### src/rtl/otter_fetch_stage_if.sv
// Fetch-stage bundle: hazard/redirect controls, instruction-memory port and IF/DE outputs.
// The fetch stage connects as master; memory, hazard unit and Decode connect as slave.
interface otter_fetch_stage_if #(
  parameter int IMEM_AW = 14
);
  logic               stall;
  logic               flush;
  logic               redirect_valid;
  logic [31:0]        redirect_pc;
  logic               trap_valid;
  logic [31:0]        trap_pc;
  logic               imem_rden;
  logic [IMEM_AW-1:0] imem_addr;
  logic [31:0]        imem_dout;
  logic [31:0]        de_pc;
  logic [31:0]        de_pc_plus4;
  logic [31:0]        de_ir;
  logic               de_valid;

  modport master (
    input  stall, flush, redirect_valid, redirect_pc, trap_valid, trap_pc, imem_dout,
    output imem_rden, imem_addr, de_pc, de_pc_plus4, de_ir, de_valid
  );

  modport slave (
    output stall, flush, redirect_valid, redirect_pc, trap_valid, trap_pc, imem_dout,
    input  imem_rden, imem_addr, de_pc, de_pc_plus4, de_ir, de_valid
  );
endinterface

### src/rtl/otter_fetch_stage.sv
// OTTER RV32I instruction fetch: owns the fetch PC, drives a 1-cycle synchronous
// instruction memory and holds the IF/DE register, with a skid word for stalls.
module otter_fetch_stage #(
  parameter logic [31:0] RESET_VECTOR = 32'h0000_0000,
  parameter logic [31:0] NOP_INSTR    = 32'h0000_0013,
  parameter int          IMEM_AW      = 14
) (
  input  logic                 CLK,
  input  logic                 RESET,
  otter_fetch_stage_if.master  bus
);

  typedef enum logic [1:0] {
    PC_SEQ,
    PC_HOLD,
    PC_REDIRECT,
    PC_TRAP
  } pc_sel_e;

  typedef enum logic [1:0] {
    DE_LOAD,
    DE_HOLD,
    DE_KILL
  } de_act_e;

  logic [31:0] pc_q;
  logic [31:0] pc_d;
  logic [31:0] pc_plus4;
  logic [31:0] de_pc_q;
  logic [31:0] de_pc4_q;
  logic        de_valid_q;
  logic [31:0] ir_hold;
  logic        hold_vld;
  pc_sel_e     pc_sel;
  de_act_e     de_act;

  assign pc_plus4 = pc_q + 32'd4;

  // Trap outranks redirect, and either outranks stall for both the PC and IF/DE.
  always_comb begin
    // NOTE: every combinational output gets a default first so no path infers a latch.
    pc_sel = PC_SEQ;
    de_act = DE_LOAD;
    if (bus.trap_valid)          pc_sel = PC_TRAP;
    else if (bus.redirect_valid) pc_sel = PC_REDIRECT;
    else if (bus.stall)          pc_sel = PC_HOLD;

    if (bus.trap_valid || bus.redirect_valid || bus.flush) de_act = DE_KILL;
    else if (bus.stall)                                   de_act = DE_HOLD;
  end

  // Redirect targets are forced word-aligned as they are loaded.
  always_comb begin
    pc_d = pc_plus4;
    case (pc_sel)
      PC_TRAP:     pc_d = bus.trap_pc & ~32'h3;
      PC_REDIRECT: pc_d = bus.redirect_pc & ~32'h3;
      PC_HOLD:     pc_d = pc_q;
      default:     pc_d = pc_plus4;
    endcase
  end

  always_ff @(posedge CLK or posedge RESET) begin
    // NOTE: sequential state uses non-blocking assignments so every register samples pre-edge values.
    if (RESET) pc_q <= RESET_VECTOR;
    else       pc_q <= pc_d;
  end

  // While stalled the memory keeps returning the word at pc_q, so the word already
  // presented to Decode is parked in ir_hold on the first stalled edge only.
  always_ff @(posedge CLK or posedge RESET) begin
    if (RESET) begin
      de_pc_q    <= 32'h0;
      de_pc4_q   <= 32'h0;
      de_valid_q <= 1'b0;
      ir_hold    <= 32'h0;
      hold_vld   <= 1'b0;
    end else begin
      case (de_act)
        DE_KILL: begin
          de_valid_q <= 1'b0;
          hold_vld   <= 1'b0;
        end
        DE_HOLD: begin
          if (!hold_vld) begin
            ir_hold  <= bus.imem_dout;
            hold_vld <= 1'b1;
          end
        end
        default: begin
          de_pc_q    <= pc_q;
          de_pc4_q   <= pc_plus4;
          de_valid_q <= 1'b1;
          hold_vld   <= 1'b0;
        end
      endcase
    end
  end

  // Read enable drops with RESET itself so the memory sees it without waiting for an edge.
  assign bus.imem_rden   = ~RESET;
  assign bus.imem_addr   = pc_q[IMEM_AW+1:2];
  assign bus.de_pc       = de_pc_q;
  assign bus.de_pc_plus4 = de_pc4_q;
  assign bus.de_valid    = de_valid_q;

  always_comb begin
    bus.de_ir = bus.imem_dout;
    if (!de_valid_q)   bus.de_ir = NOP_INSTR;
    else if (hold_vld) bus.de_ir = ir_hold;
  end

endmodule
### src/flat_wrapper.sv
// flat-port wrapper written by rule: the top's interface ports become plain ports
module otter_fetch_stage_flat 
#(
  parameter logic [31:0] RESET_VECTOR = 32'h0000_0000,
  parameter logic [31:0] NOP_INSTR    = 32'h0000_0013,
  parameter int          IMEM_AW      = 14
)
  (CLK, RESET, bus_stall, bus_flush, bus_redirect_valid, bus_redirect_pc, bus_trap_valid, bus_trap_pc, bus_imem_dout, bus_imem_rden, bus_imem_addr, bus_de_pc, bus_de_pc_plus4, bus_de_ir, bus_de_valid);
  otter_fetch_stage_if #(.IMEM_AW(IMEM_AW)) bus_i ();
  input  logic CLK;
  input  logic RESET;
  input wire logic [$bits(bus_i.stall)-1:0] bus_stall;
  input wire logic [$bits(bus_i.flush)-1:0] bus_flush;
  input wire logic [$bits(bus_i.redirect_valid)-1:0] bus_redirect_valid;
  input wire logic [$bits(bus_i.redirect_pc)-1:0] bus_redirect_pc;
  input wire logic [$bits(bus_i.trap_valid)-1:0] bus_trap_valid;
  input wire logic [$bits(bus_i.trap_pc)-1:0] bus_trap_pc;
  input wire logic [$bits(bus_i.imem_dout)-1:0] bus_imem_dout;
  output wire logic [$bits(bus_i.imem_rden)-1:0] bus_imem_rden;
  output wire logic [$bits(bus_i.imem_addr)-1:0] bus_imem_addr;
  output wire logic [$bits(bus_i.de_pc)-1:0] bus_de_pc;
  output wire logic [$bits(bus_i.de_pc_plus4)-1:0] bus_de_pc_plus4;
  output wire logic [$bits(bus_i.de_ir)-1:0] bus_de_ir;
  output wire logic [$bits(bus_i.de_valid)-1:0] bus_de_valid;
  assign bus_i.stall = bus_stall;
  assign bus_i.flush = bus_flush;
  assign bus_i.redirect_valid = bus_redirect_valid;
  assign bus_i.redirect_pc = bus_redirect_pc;
  assign bus_i.trap_valid = bus_trap_valid;
  assign bus_i.trap_pc = bus_trap_pc;
  assign bus_i.imem_dout = bus_imem_dout;
  assign bus_imem_rden = bus_i.imem_rden;
  assign bus_imem_addr = bus_i.imem_addr;
  assign bus_de_pc = bus_i.de_pc;
  assign bus_de_pc_plus4 = bus_i.de_pc_plus4;
  assign bus_de_ir = bus_i.de_ir;
  assign bus_de_valid = bus_i.de_valid;
  otter_fetch_stage #(.RESET_VECTOR(RESET_VECTOR), .NOP_INSTR(NOP_INSTR), .IMEM_AW(IMEM_AW)) u_core (.CLK(CLK), .RESET(RESET), .bus(bus_i));
endmodule
### config.mk
export PLATFORM = ihp-sg13g2
export DESIGN_NAME = otter_fetch_stage_flat
export DESIGN_NICKNAME = d
export VERILOG_FILES = /design/src/rtl/otter_fetch_stage_if.sv /design/src/rtl/otter_fetch_stage.sv /design/src/flat_wrapper.sv
export SDC_FILE = /design/constraint.sdc
export NUM_CORES = 1
export LEC_CHECK = 0
export ABC_AREA = 1
export BUFFER_PORTS_ARGS = -buffer_cell sg13g2_buf_2
export CAP_MARGIN = 30
export CORE_MARGIN = 25
export CORE_UTILIZATION = 25
export CTS_BUF_LIST = sg13g2_buf_4 sg13g2_buf_8
export DETAILED_ROUTE_END_ITERATION = 7
export GPL_TIMING_DRIVEN = 0
export PLACE_DENSITY = 0.51
export SLEW_MARGIN = 10
export SYNTH_ARGS = -nofsm -noshare
export SYNTH_HDL_FRONTEND = slang
export SYNTH_SLANG_ARGS = --single-unit
### constraint.sdc
create_clock -name CLK -period 4 [get_ports CLK]
set_clock_uncertainty 0.05 [all_clocks]
set_input_delay 0.8 -clock CLK [delete_from_list [all_inputs] [get_ports CLK]]
set_output_delay 0.8 -clock CLK [all_outputs]
set_load 0.05 [all_outputs]
==> impl_metrics.json, run 1 <==
{
  "grt_pass1_wl_um": 47000,
  "clk_latency_ns": 0.30,
  "power_leakage_nw": 1820,
  "avgSynthCellArea_um2": 17.0,
  "fin_crit_ns": 3.31,
  "setup_viol": 0,
  "antenna_found_initial": 0,
  "crit_top_cell": "nor3_2",
  "cts_root_buf": "buf_8",
  "p_comb_share_pct": 18.4,
  "ys_types": 23,
  "ios": 214,
  "start_kind": "flop",
  "seq_area_um2": 6070,
  "vias": 5553,
  "initial_core_util_pct": 25.6,
  "p_switching_mw": 1.05,
  "status": "finished, violations left",
  "cpMaxStageDelayCell": "nand4_1",
  "finalHoldViolations": 0,
  "area_growth_pct": 32.5,
  "drive_gt1_share_pct": 27.1,
  "arrival_ns": 3.44,
  "sw_frac_of_total_pct": 25.3,
  "crit_cells": 14,
  "grt_max_degree": 17,
  "crit_family": "simple AND/OR/NAND/NOR gates",
  "crit_buf_inv": 0,
  "rsz0062_at_grt": "no",
  "final_core_util_pct": 33.9,
  "postLayoutCellArea_um2": 14400,
  "htree_levels": 5,
  "cts_setup_buffers": 0,
  "peakVddDrop_v": 0.0118,
  "synth_top_area_share_pct": 56.0,
  "drv_fanout": 1,
  "clk_path_buf_depth": 3,
  "post_dp_cell_area_um2": 13200,
  "numCtsBuffers": 49,
  "total_power_mw": 4.17,
  "finalMaxSlewViolations": 0,
  "taps": 0,
  "power_density_nw_per_um2": 290,
  "synthTopCellsByArea": "dfrbpq_1 56%, o21ai_1 5.8%, nand2_1 4.6%, nor2_1 4.6%, mux2_1 4.4%",
  "cp_max_fo": 6,
  "violations": "fanout limit",
  "die_height_um": 258,
  "setup_tns_ns": 0,
  "cp-startpoint": "u_core.pc_q[2]$_DFFE_PP0N_",
  "yosysTopAreaCell": "dfrbpq_1",
  "power.internal_mw": 3.11,
  "clk_pin_slew_ns": 0.02,
  "drt.antenna.violating_nets": 0,
  "cp-endpoint": "u_core.pc_q[31]$_DFFE_PP0N_",
  "wirelength_um": 33000,
  "portBuffers": 204,
  "cts_tree": "done",
  "rows": 54,
  "nets": 1064,
  "ys_seq_area_share_pct": 56.0,
  "dp.final_hpwl_um": 26900,
  "syn-instance-count": 639,
  "cts_num_sinks": 124,
  "seq_power_share_pct": 49.4,
  "tightest_slew_ns": 0.290,
  "max-cap-violations": 0,
  "fmax_mhz": 302,
  "routabilityCongestion": 0.574,
  "core_area_um2": 42300,
  "drtIter0Drc": 256,
  "hp-class": "reg2reg",
  "p_clk_share_pct": 32.2,
  "r2r_slack_ns": 0.69,
  "reg2regPathDepth": 14,
  "drt_pre_antenna_iters": 4,
  "cp-end-kind": "flop",
  "cts_hold_buf": 0,
  "critPathKind": "reg2reg",
  "path_cells": "nand3_1, nor3_2, nand4_1, nor3_2, nand4_1, nor3_2, nand4_1, nor3_2, nand4_1, nor3_2, nand3_1, nand2_2, nand3_1, a21oi_2",
  "via_per_inst": 5.76,
  "grt.total_usage_pct": 6.51,
  "required_ns": 4.13,
  "final_common_cell": "buf_2",
  "die_area_um2": 66700,
  "worstReg2RegEnd": "u_core.pc_q[31]$_DFFE_PP0N_",
  "drc": 0,
  "max_stage_delay_ns": 0.31,
  "max_slew_margin_pct": 88.4,
  "timing.final.crit_share_pct": 82.7,
  "multi_input_area_um2": 4080,
  "fp.dieW_um": 258,
  "n_antenna_cell": 0,
  "grt_pass1_vias": 6069,
  "synth_area_um2": 10800,
  "cts_resized": 0,
  "synth-seq-cells": 124,
  "r2r_start": "u_core.pc_q[2]$_DFFE_PP0N_",
  "mostFrequentLayoutCells": "205 x buf_2, 126 x buf_1, 124 x dfrbpq_1",
  "yosysWarnings": 1,
  "grt-ovfl-total": 0,
  "wl_per_cell_um": 34.3,
  "nFillCells": 2828
}
-- cell usage after synthesis, drive strengths merged --
cell type / count
a21o: 3
a21oi: 38
a221oi: 29
a22oi: 30
and2: 1
buf: 62
dfrbpq: 124
inv: 42
mux2: 26
nand2: 69
nand2b: 32
nand3: 9
nand4: 5
nor2: 68
nor2b: 8
nor3: 5
o21ai: 69
tielo: 1
xnor2: 17
xor2: 1
-- tightest hold or removal path: cells and delay by family, from the launching register on --
family	cells	cell delay [ns]
DFF	1	0.17
and+or+nand+nor	1	0.04
AOI/OAI and AO/OA	1	0.04
-- worst min-delay path by stage --
stage / from / to / cells past startpoint
finish: u_core.bus.de_pc[10]$_DFFE_PP0N_ / u_core.bus.de_pc[10]$_DFFE_PP0N_ / 2
CTS: u_core.bus.de_pc[12]$_DFFE_PP0N_ / u_core.bus.de_pc[12]$_DFFE_PP0N_ / 2
global route: u_core.bus.de_pc[2]$_DFFE_PP0N_ / u_core.bus.de_pc[2]$_DFFE_PP0N_ / 2
detailed placement: u_core.bus.de_pc[25]$_DFFE_PP0N_ / u_core.bus.de_pc[25]$_DFFE_PP0N_ / 2
global placement: u_core.bus.de_pc[16]$_DFFE_PP0N_ / u_core.bus.de_pc[16]$_DFFE_PP0N_ / 2
floorplan: u_core.ir_hold[0]$_DFFE_PP0P_ / u_core.ir_hold[0]$_DFFE_PP0P_ / 2
-- flip-flops by register name (all words and copies together), names as in the netlist --
name	count
u_core.bus.de_valid	1
u_core.hold_vld	1
u_core.bus.de_pc	30
u_core.bus.de_pc_plus4	30
u_core.ir_hold	32
u_core.pc_q	30
-- power by group through the flow --
stage | sequential, mW | combinational [mW] | clock (mW)
final | 2.06 | 0.769 | 1.34
after global placement | 2.09 | 0.765 | 0
after detailed placement | 2.07 | 0.782 | 0
after floorplan | 2.30 | 0.270 | 0
after global routing | 2.08 | 0.833 | 1.42
after CTS | 2.06 | 0.785 | 1.35
-- cell type report --
type                       instances  share of cell area, %
multi-input combinational        410                   28.4
clock buffer                      49                   8.04
buffer                            62                   3.14
timing repair buffer             269                   16.2
tie                                4                  0.202
sequential                       124                   42.3
inverter                          42                   1.59
clock inverter                     4                  0.152
-- logic make-up (layout without fill, tap and decap cells) --
group	Yosys count	in the layout	synth area share, %
DFF	124	124	56.0
AOI/OAI and AO/OA	169	169	16.2
xor gates and xnor gates	18	18	2.41
buffers and inverters	104	426	6.27
muxes	26	26	4.35
other	1	4	0.0669
and+or+nand+nor	197	197	14.6
-- per-stage QoR --
step	cells	hold slack, ns	worst slack [ns]
5_1_grt	964	0.255	0.348
6_report	964	0.232	0.690
2_1_floorplan	642	0.233	0.456
4_1_cts	964	0.239	0.750
3_3_place_gp	846	0.228	-1.03
3_5_place_dp	911	0.230	0.772
-- layer usage --
metal	vias up	global-route usage, %	wire length, µm
Metal5	-	0	0
Metal4	0	0	387
Metal3	61	11.3	15800
Metal2	2578	15.1	16800
Metal1	2914	-	-
Note: power is estimated with default switching activity, not from simulation.
==> inputs of run 2 (changes only) <==
- PLACE_DENSITY: 0.51 -> 0.52
- clock period: 4 -> 2.72 ns (I/O delays scaled with it)
==> run 2 against run 1 <==
The flow still finishes with violations (fanout limit). Clock-buffer cell count is the same. Sequential share of layout area shrank 0.80 points. Worst hold slack improved by 0.0038 ns. Largest cell class unchanged. Largest power group unchanged.
==> impl_metrics.json, run 2 (synthesis gave the netlist of run 1 again) <==
{
  "status": "finished, violations left",
  "violations": "fanout limit",
  "drive_gt1_share_pct": 26.7,
  "required_ns": 2.84,
  "cts_tree": "done",
  "grt_pass1_wl_um": 47400,
  "peakVddDrop_v": 0.00726,
  "final_core_util_pct": 34.6,
  "setup_slack_ns": 0.270,
  "wirelength_um": 33200,
  "cp_max_fo": 4,
  "r2r_slack_ns": 0.27,
  "start_kind": "flop",
  "mostFrequentLayoutCells": "206 x buf_2, 163 x buf_1, 121 x dfrbpq_1",
  "whs_ns": 0.236,
  "antenna_found_initial": 0,
  "portBuffers": 204,
  "cts_num_sinks": 124,
  "routabilityCongestion": 0.573,
  "reg2regPathDepth": 16,
  "htree_levels": 5,
  "dp.final_hpwl_um": 26800,
  "fp.dieW_um": 258,
  "setup_viol": 0,
  "drt_pre_antenna_iters": 4,
  "max_slew_margin_pct": 88.8,
  "largest-register": "u_core.ir_hold",
  "crit_family": "simple AND/OR/NAND/NOR gates",
  "crit_top_cell": "nor3_2",
  "via_per_inst": 5.67,
  "wl_per_cell_um": 33.2,
  "rsz0062_at_grt": "no",
  "clk_pin_slew_ns": 0.02,
  "holdPathEnd": "u_core.bus.de_pc[10]$_DFFE_PP0N_",
  "grt-ovfl-total": 0,
  "setup_tns_ns": 0,
  "area_growth_pct": 35.2,
  "critPathKind": "reg2reg",
  "cpMaxStageDelayCell": "dfrbpq_2",
  "numCtsBuffers": 49,
  "finalHoldViolations": 0,
  "worstHoldStart": "u_core.bus.de_pc[10]$_DFFE_PP0N_",
  "final_common_cell": "buf_2",
  "nFillCells": 2806,
  "drtIter0Drc": 207,
  "hp-class": "reg2reg",
  "grt_use_metal2_pct": 15.3,
  "grt.metal4_usage_pct": 0.0591,
  "busiest_layer": "Metal2",
  "cp-startpoint": "u_core.pc_q[4]$_DFFE_PP0N_",
  "max_stage_delay_ns": 0.19,
  "tightest_slew_ns": 0.282,
  "drt.antenna.violating_nets": 0,
  "timing.final.crit_share_pct": 90.1,
  "grt.total_usage_pct": 6.53,
  "dp_slack_ns": -0.558,
  "wl_metal2_um": 17100,
  "drc": 0,
  "finalMaxSlewViolations": 0,
  "largest_reg_flops": 32,
  "taps": 0,
  "path_cells": "nand3_1, nor3_2, nand4_1, buf_1, nor3_2, nand4_1, nor3_2, nand4_1, nor3_2, nand4_1, nor3_2, buf_1, nand2_1, nand2_1, nand3_1, a22oi_1",
  "fmax_mhz": 408,
  "ios": 214,
  "power_density_nw_per_um2": 418,
  "fin_crit_ns": 2.45,
  "arrival_ns": 2.57,
  "power_leakage_nw": 1810,
  "crit_buf_inv": 2,
  "wl_metal3_um": 15700,
  "vias": 5679,
  "drv_fanout": 1,
  "max-cap-violations": 0,
  "use_metal3_pct": 11.2,
  "die_height_um": 258,
  "total_power_mw": 6.12,
  "n_antenna_cell": 0,
  "grt_max_degree": 17,
  "core_area_um2": 42300,
  "dr_wl_metal4_um": 394,
  "die_area_um2": 66700,
  "nets": 1102,
  "whs_path_depth": 2,
  "initial_core_util_pct": 25.6,
  "clk_latency_ns": 0.30,
  "grt_pass1_vias": 6241,
  "cp-end-kind": "flop",
  "rows": 54,
  "clk_path_buf_depth": 3,
  "cts_root_buf": "buf_8",
  "worstReg2RegEnd": "u_core.pc_q[30]$_DFFE_PP0N_",
  "r2r_start": "u_core.pc_q[4]$_DFFE_PP0N_"
}
[run 2: stage by stage]
step           std cells  instance area, µm²
6_report            1002               14700
5_1_grt             1002               14700
4_1_cts              996               14600
3_5_place_dp         910               13200
3_3_place_gp         846               12700
2_1_floorplan        642               10900
[run 2: worst register-to-register path, stage by stage, from the launching register on]
cell and delay, ns:
dfrbpq_2 0.19, nand3_1 0.12, nor3_2 0.16, nand4_1 0.14, buf_1 0.11, nor3_2 0.13
nand4_1 0.18, nor3_2 0.17, nand4_1 0.19, nor3_2 0.13, nand4_1 0.19, nor3_2 0.16
buf_1 0.12, nand2_1 0.08, nand2_1 0.06, nand3_1 0.07, a22oi_1 0.07
[run 2: worst max path at each step]
stage / end / slack (ns) / depth (start not counted)
global placement: u_core.pc_q[31]$_DFFE_PP0N_ / -0.54 / 14
finish: u_core.pc_q[30]$_DFFE_PP0N_ / 0.27 / 16
detailed placement: u_core.pc_q[31]$_DFFE_PP0N_ / -0.56 / 14
floorplan: u_core.pc_q[31]$_DFFE_PP0N_ / 0.19 / 14
global route: u_core.pc_q[30]$_DFFE_PP0N_ / 0.002 / 16
CTS: u_core.pc_q[11]$_DFFE_PP0N_ / 0.02 / 30
[run 2: final cells by class]
class | count | area, µm² | share of cell area (%)
sequential | 124 | 6080 | 41.5
multi-input combinational | 410 | 4090 | 27.9
timing repair buffer | 307 | 2600 | 17.7
clock buffer | 49 | 1160 | 7.89
buffer | 62 | 452 | 3.08
inverter | 42 | 232 | 1.58
tie | 4 | 29.0 | 0.198
clock inverter | 4 | 21.8 | 0.149
[run 2: power by group]
| part | internal (mW) | switching (mW) |
|---|---|---|
| Sequential | 2.90 | 0.124 |
| Clock | 1.32 | 0.638 |
| Combinational | 0.359 | 0.775 |
| Total | 4.58 | 1.54 |
[run 2: metal layers]
| layer | up-vias | share of wire, % |
|---|---|---|
| Metal1 | 3001 | - |
| Metal2 | 2632 | 52 |
| Metal3 | 46 | 47 |
| Metal4 | 0 | 1.2 |
| Metal5 | - | 0 |
[run 2: timing repair]
item                                    CTS  global route
pin swaps                                 8            10
endpoints found under the setup margin   18            21
hold buffers                              0             0
setup buffers                            33            10
gates resized for setup                   0             5
==> inputs of run 3 (changes only) <==
- RECOVER_POWER: unset -> 100
==> run 3 against run 2 <==
The flow still finishes with violations (fanout limit). Critical path depth did not move. Sequential share of layout area rose by 0.39 points. Flip-flop and latch count did not move. Sequential power barely moved. Setup slack got worse by 0.015 ns. Power fell by 1.0%. Maximum frequency fell by 0.60%. Global-route usage did not move. Final area fell by 0.94%. Worst hold slack got worse by 0.0018 ns. Via count rose by 0.28%. Critical path type unchanged. Largest cell class unchanged. Highest routed layer unchanged.
==> impl_metrics.json, run 3 (synthesis gave the netlist of run 1 again) <==
{
  "clk_path_buf_depth": 3,
  "cp-end-kind": "flop",
  "initial_core_util_pct": 25.6,
  "r2r_start": "u_core.pc_q[4]$_DFFE_PP0N_",
  "n_antenna_cell": 0,
  "fp.dieW_um": 258,
  "postLayoutCellArea_um2": 14500,
  "cts_num_sinks": 124,
  "portBuffers": 204,
  "largest_reg_flops": 32,
  "nets": 1102,
  "worstReg2RegEnd": "u_core.pc_q[30]$_DFFE_PP0N_",
  "wirelength_um": 33100,
  "finalMaxSlewViolations": 0,
  "via_per_inst": 5.68,
  "routabilityCongestion": 0.573,
  "path_cells": "nand3_1, nor3_2, nand4_1, buf_1, nor3_2, nand4_1, nor3_2, nand4_1, nor3_2, nand4_1, nor3_2, buf_1, nand2_1, nand2_1, nand3_1, a22oi_1",
  "crit_family": "simple AND/OR/NAND/NOR gates",
  "final_common_cell": "buf_1",
  "whs_path_depth": 2,
  "hp-class": "reg2reg",
  "mostFrequentLayoutCells": "238 x buf_1, 131 x buf_2, 121 x dfrbpq_1",
  "numCtsBuffers": 49,
  "drive_gt1_share_pct": 19.2,
  "max_slew_margin_pct": 89.0,
  "grt_pass1_vias": 6241,
  "critPathKind": "reg2reg",
  "die_area_um2": 66700,
  "drtIter0Drc": 227,
  "setup_viol": 0,
  "dp_cells": 910,
  "drc": 0,
  "r2r_slack_ns": 0.25,
  "arrival_ns": 2.58,
  "cpMaxStageDelayCell": "dfrbpq_2",
  "dp.final_hpwl_um": 26800,
  "rows": 54,
  "dp_slack_ns": -0.558,
  "clk_pin_slew_ns": 0.02,
  "power_leakage_nw": 1810,
  "grt.total_usage_pct": 6.53,
  "die_height_um": 258,
  "cp_max_fo": 4,
  "grt_max_degree": 17,
  "cts_root_buf": "buf_8",
  "tightest_slew_ns": 0.275,
  "required_ns": 2.84,
  "crit_buf_inv": 2,
  "peakVddDrop_v": 0.00704,
  "reg2regPathDepth": 16,
  "status": "finished, violations left",
  "cts_tree": "done",
  "power_density_nw_per_um2": 417,
  "timing.final.crit_share_pct": 90.6,
  "largest-register": "u_core.ir_hold",
  "fmax_mhz": 406,
  "area_growth_pct": 33.9,
  "crit_top_cell": "nor3_2",
  "grt-ovfl-total": 0,
  "rsz0062_at_grt": "no",
  "worstHoldStart": "u_core.bus.de_pc[10]$_DFFE_PP0N_",
  "holdPathEnd": "u_core.bus.de_pc[10]$_DFFE_PP0N_",
  "total_power_mw": 6.06,
  "htree_levels": 5,
  "vias": 5695,
  "wl_per_cell_um": 33.1,
  "fin_crit_ns": 2.47,
  "finalHoldViolations": 0,
  "ios": 214,
  "drv_fanout": 1,
  "fin_cells": 1002,
  "nFillCells": 2833,
  "start_kind": "flop",
  "whs_ns": 0.234,
  "post_dp_cell_area_um2": 13200,
  "setup_slack_ns": 0.255,
  "taps": 0,
  "drt_pre_antenna_iters": 4,
  "drt.antenna.violating_nets": 0,
  "grt_pass1_wl_um": 47400,
  "max-cap-violations": 0,
  "violations": "fanout limit",
  "clk_latency_ns": 0.30,
  "cp-startpoint": "u_core.pc_q[4]$_DFFE_PP0N_",
  "max_stage_delay_ns": 0.19,
  "cts_hold_buf": 0,
  "core_area_um2": 42300,
  "antenna_found_initial": 0
}
## run 3: changes by cell type in the layout (fill, tap and decap cells not counted)
cell / before / now
inv_1: 44 / 45
inv_2: 2 / 1
buf_2: 206 / 131
buf_1: 163 / 238
## run 3: how the worst max path moves through the flow
stage / to / depth (start not counted)
after CTS: u_core.pc_q[11]$_DFFE_PP0N_ / 30
final: u_core.pc_q[30]$_DFFE_PP0N_ / 16
after detailed placement: u_core.pc_q[31]$_DFFE_PP0N_ / 14
after global placement: u_core.pc_q[31]$_DFFE_PP0N_ / 14
after floorplan: u_core.pc_q[31]$_DFFE_PP0N_ / 14
after global routing: u_core.pc_q[30]$_DFFE_PP0N_ / 16
## run 3: metal layers
layer	routed length (µm)	GRT usage, %	up-vias	part of all wire (%)
Metal5	0	0	-	0
Metal4	526	0.0591	0	1.6
Metal3	15700	11.2	54	47
Metal2	16900	15.3	2638	51
Metal1	-	-	3003	-
## run 3: timing repair
action / CTS / global route
endpoints found under the setup margin: 18 / 21
pin swaps: 8 / 10
setup buffers: 33 / 10
gates cloned: 0 / 0
gates resized for setup: 0 / 5
## run 3: final cells by class
| cell class | instances | area, µm² | share of cell area [%] |
|---|---|---|---|
| flip-flops and latches | 124 | 6080 | 41.9 |
| multi-input cells | 410 | 4090 | 28.1 |
| repair buffers | 307 | 2460 | 17.0 |
| clock buffers | 49 | 1160 | 7.96 |
| plain buffers | 62 | 452 | 3.11 |
| inverters | 42 | 230 | 1.59 |
| tie cells | 4 | 29.0 | 0.200 |
| clock inverters | 4 | 21.8 | 0.150 |
## run 3: stage by stage
step / util (%) / TNS (ns)
after floorplan: - / 0
after global placement: 30.0 / -5.13
after detailed placement: 31.1 / -5.31
after CTS: 34.5 / 0
after global routing: 34.3 / 0
final: 34.3 / 0
## run 3: worst reg2reg max path, stage delays in order, from the launching register on
cell and delay [ns]:
dfrbpq_2 0.19, nand3_1 0.12, nor3_2 0.16, nand4_1 0.14, buf_1 0.11, nor3_2 0.13
nand4_1 0.18, nor3_2 0.18, nand4_1 0.19, nor3_2 0.14, nand4_1 0.19, nor3_2 0.16
buf_1 0.12, nand2_1 0.08, nand2_1 0.06, nand3_1 0.07, a22oi_1 0.07
## run 3: report_power, final
part / switching [mW] / internal, mW / total [mW]
Combinational: 0.771 / 0.307 / 1.08
Clock: 0.635 / 1.32 / 1.96
Sequential: 0.121 / 2.90 / 3.02
Total: 1.53 / 4.53 / 6.06
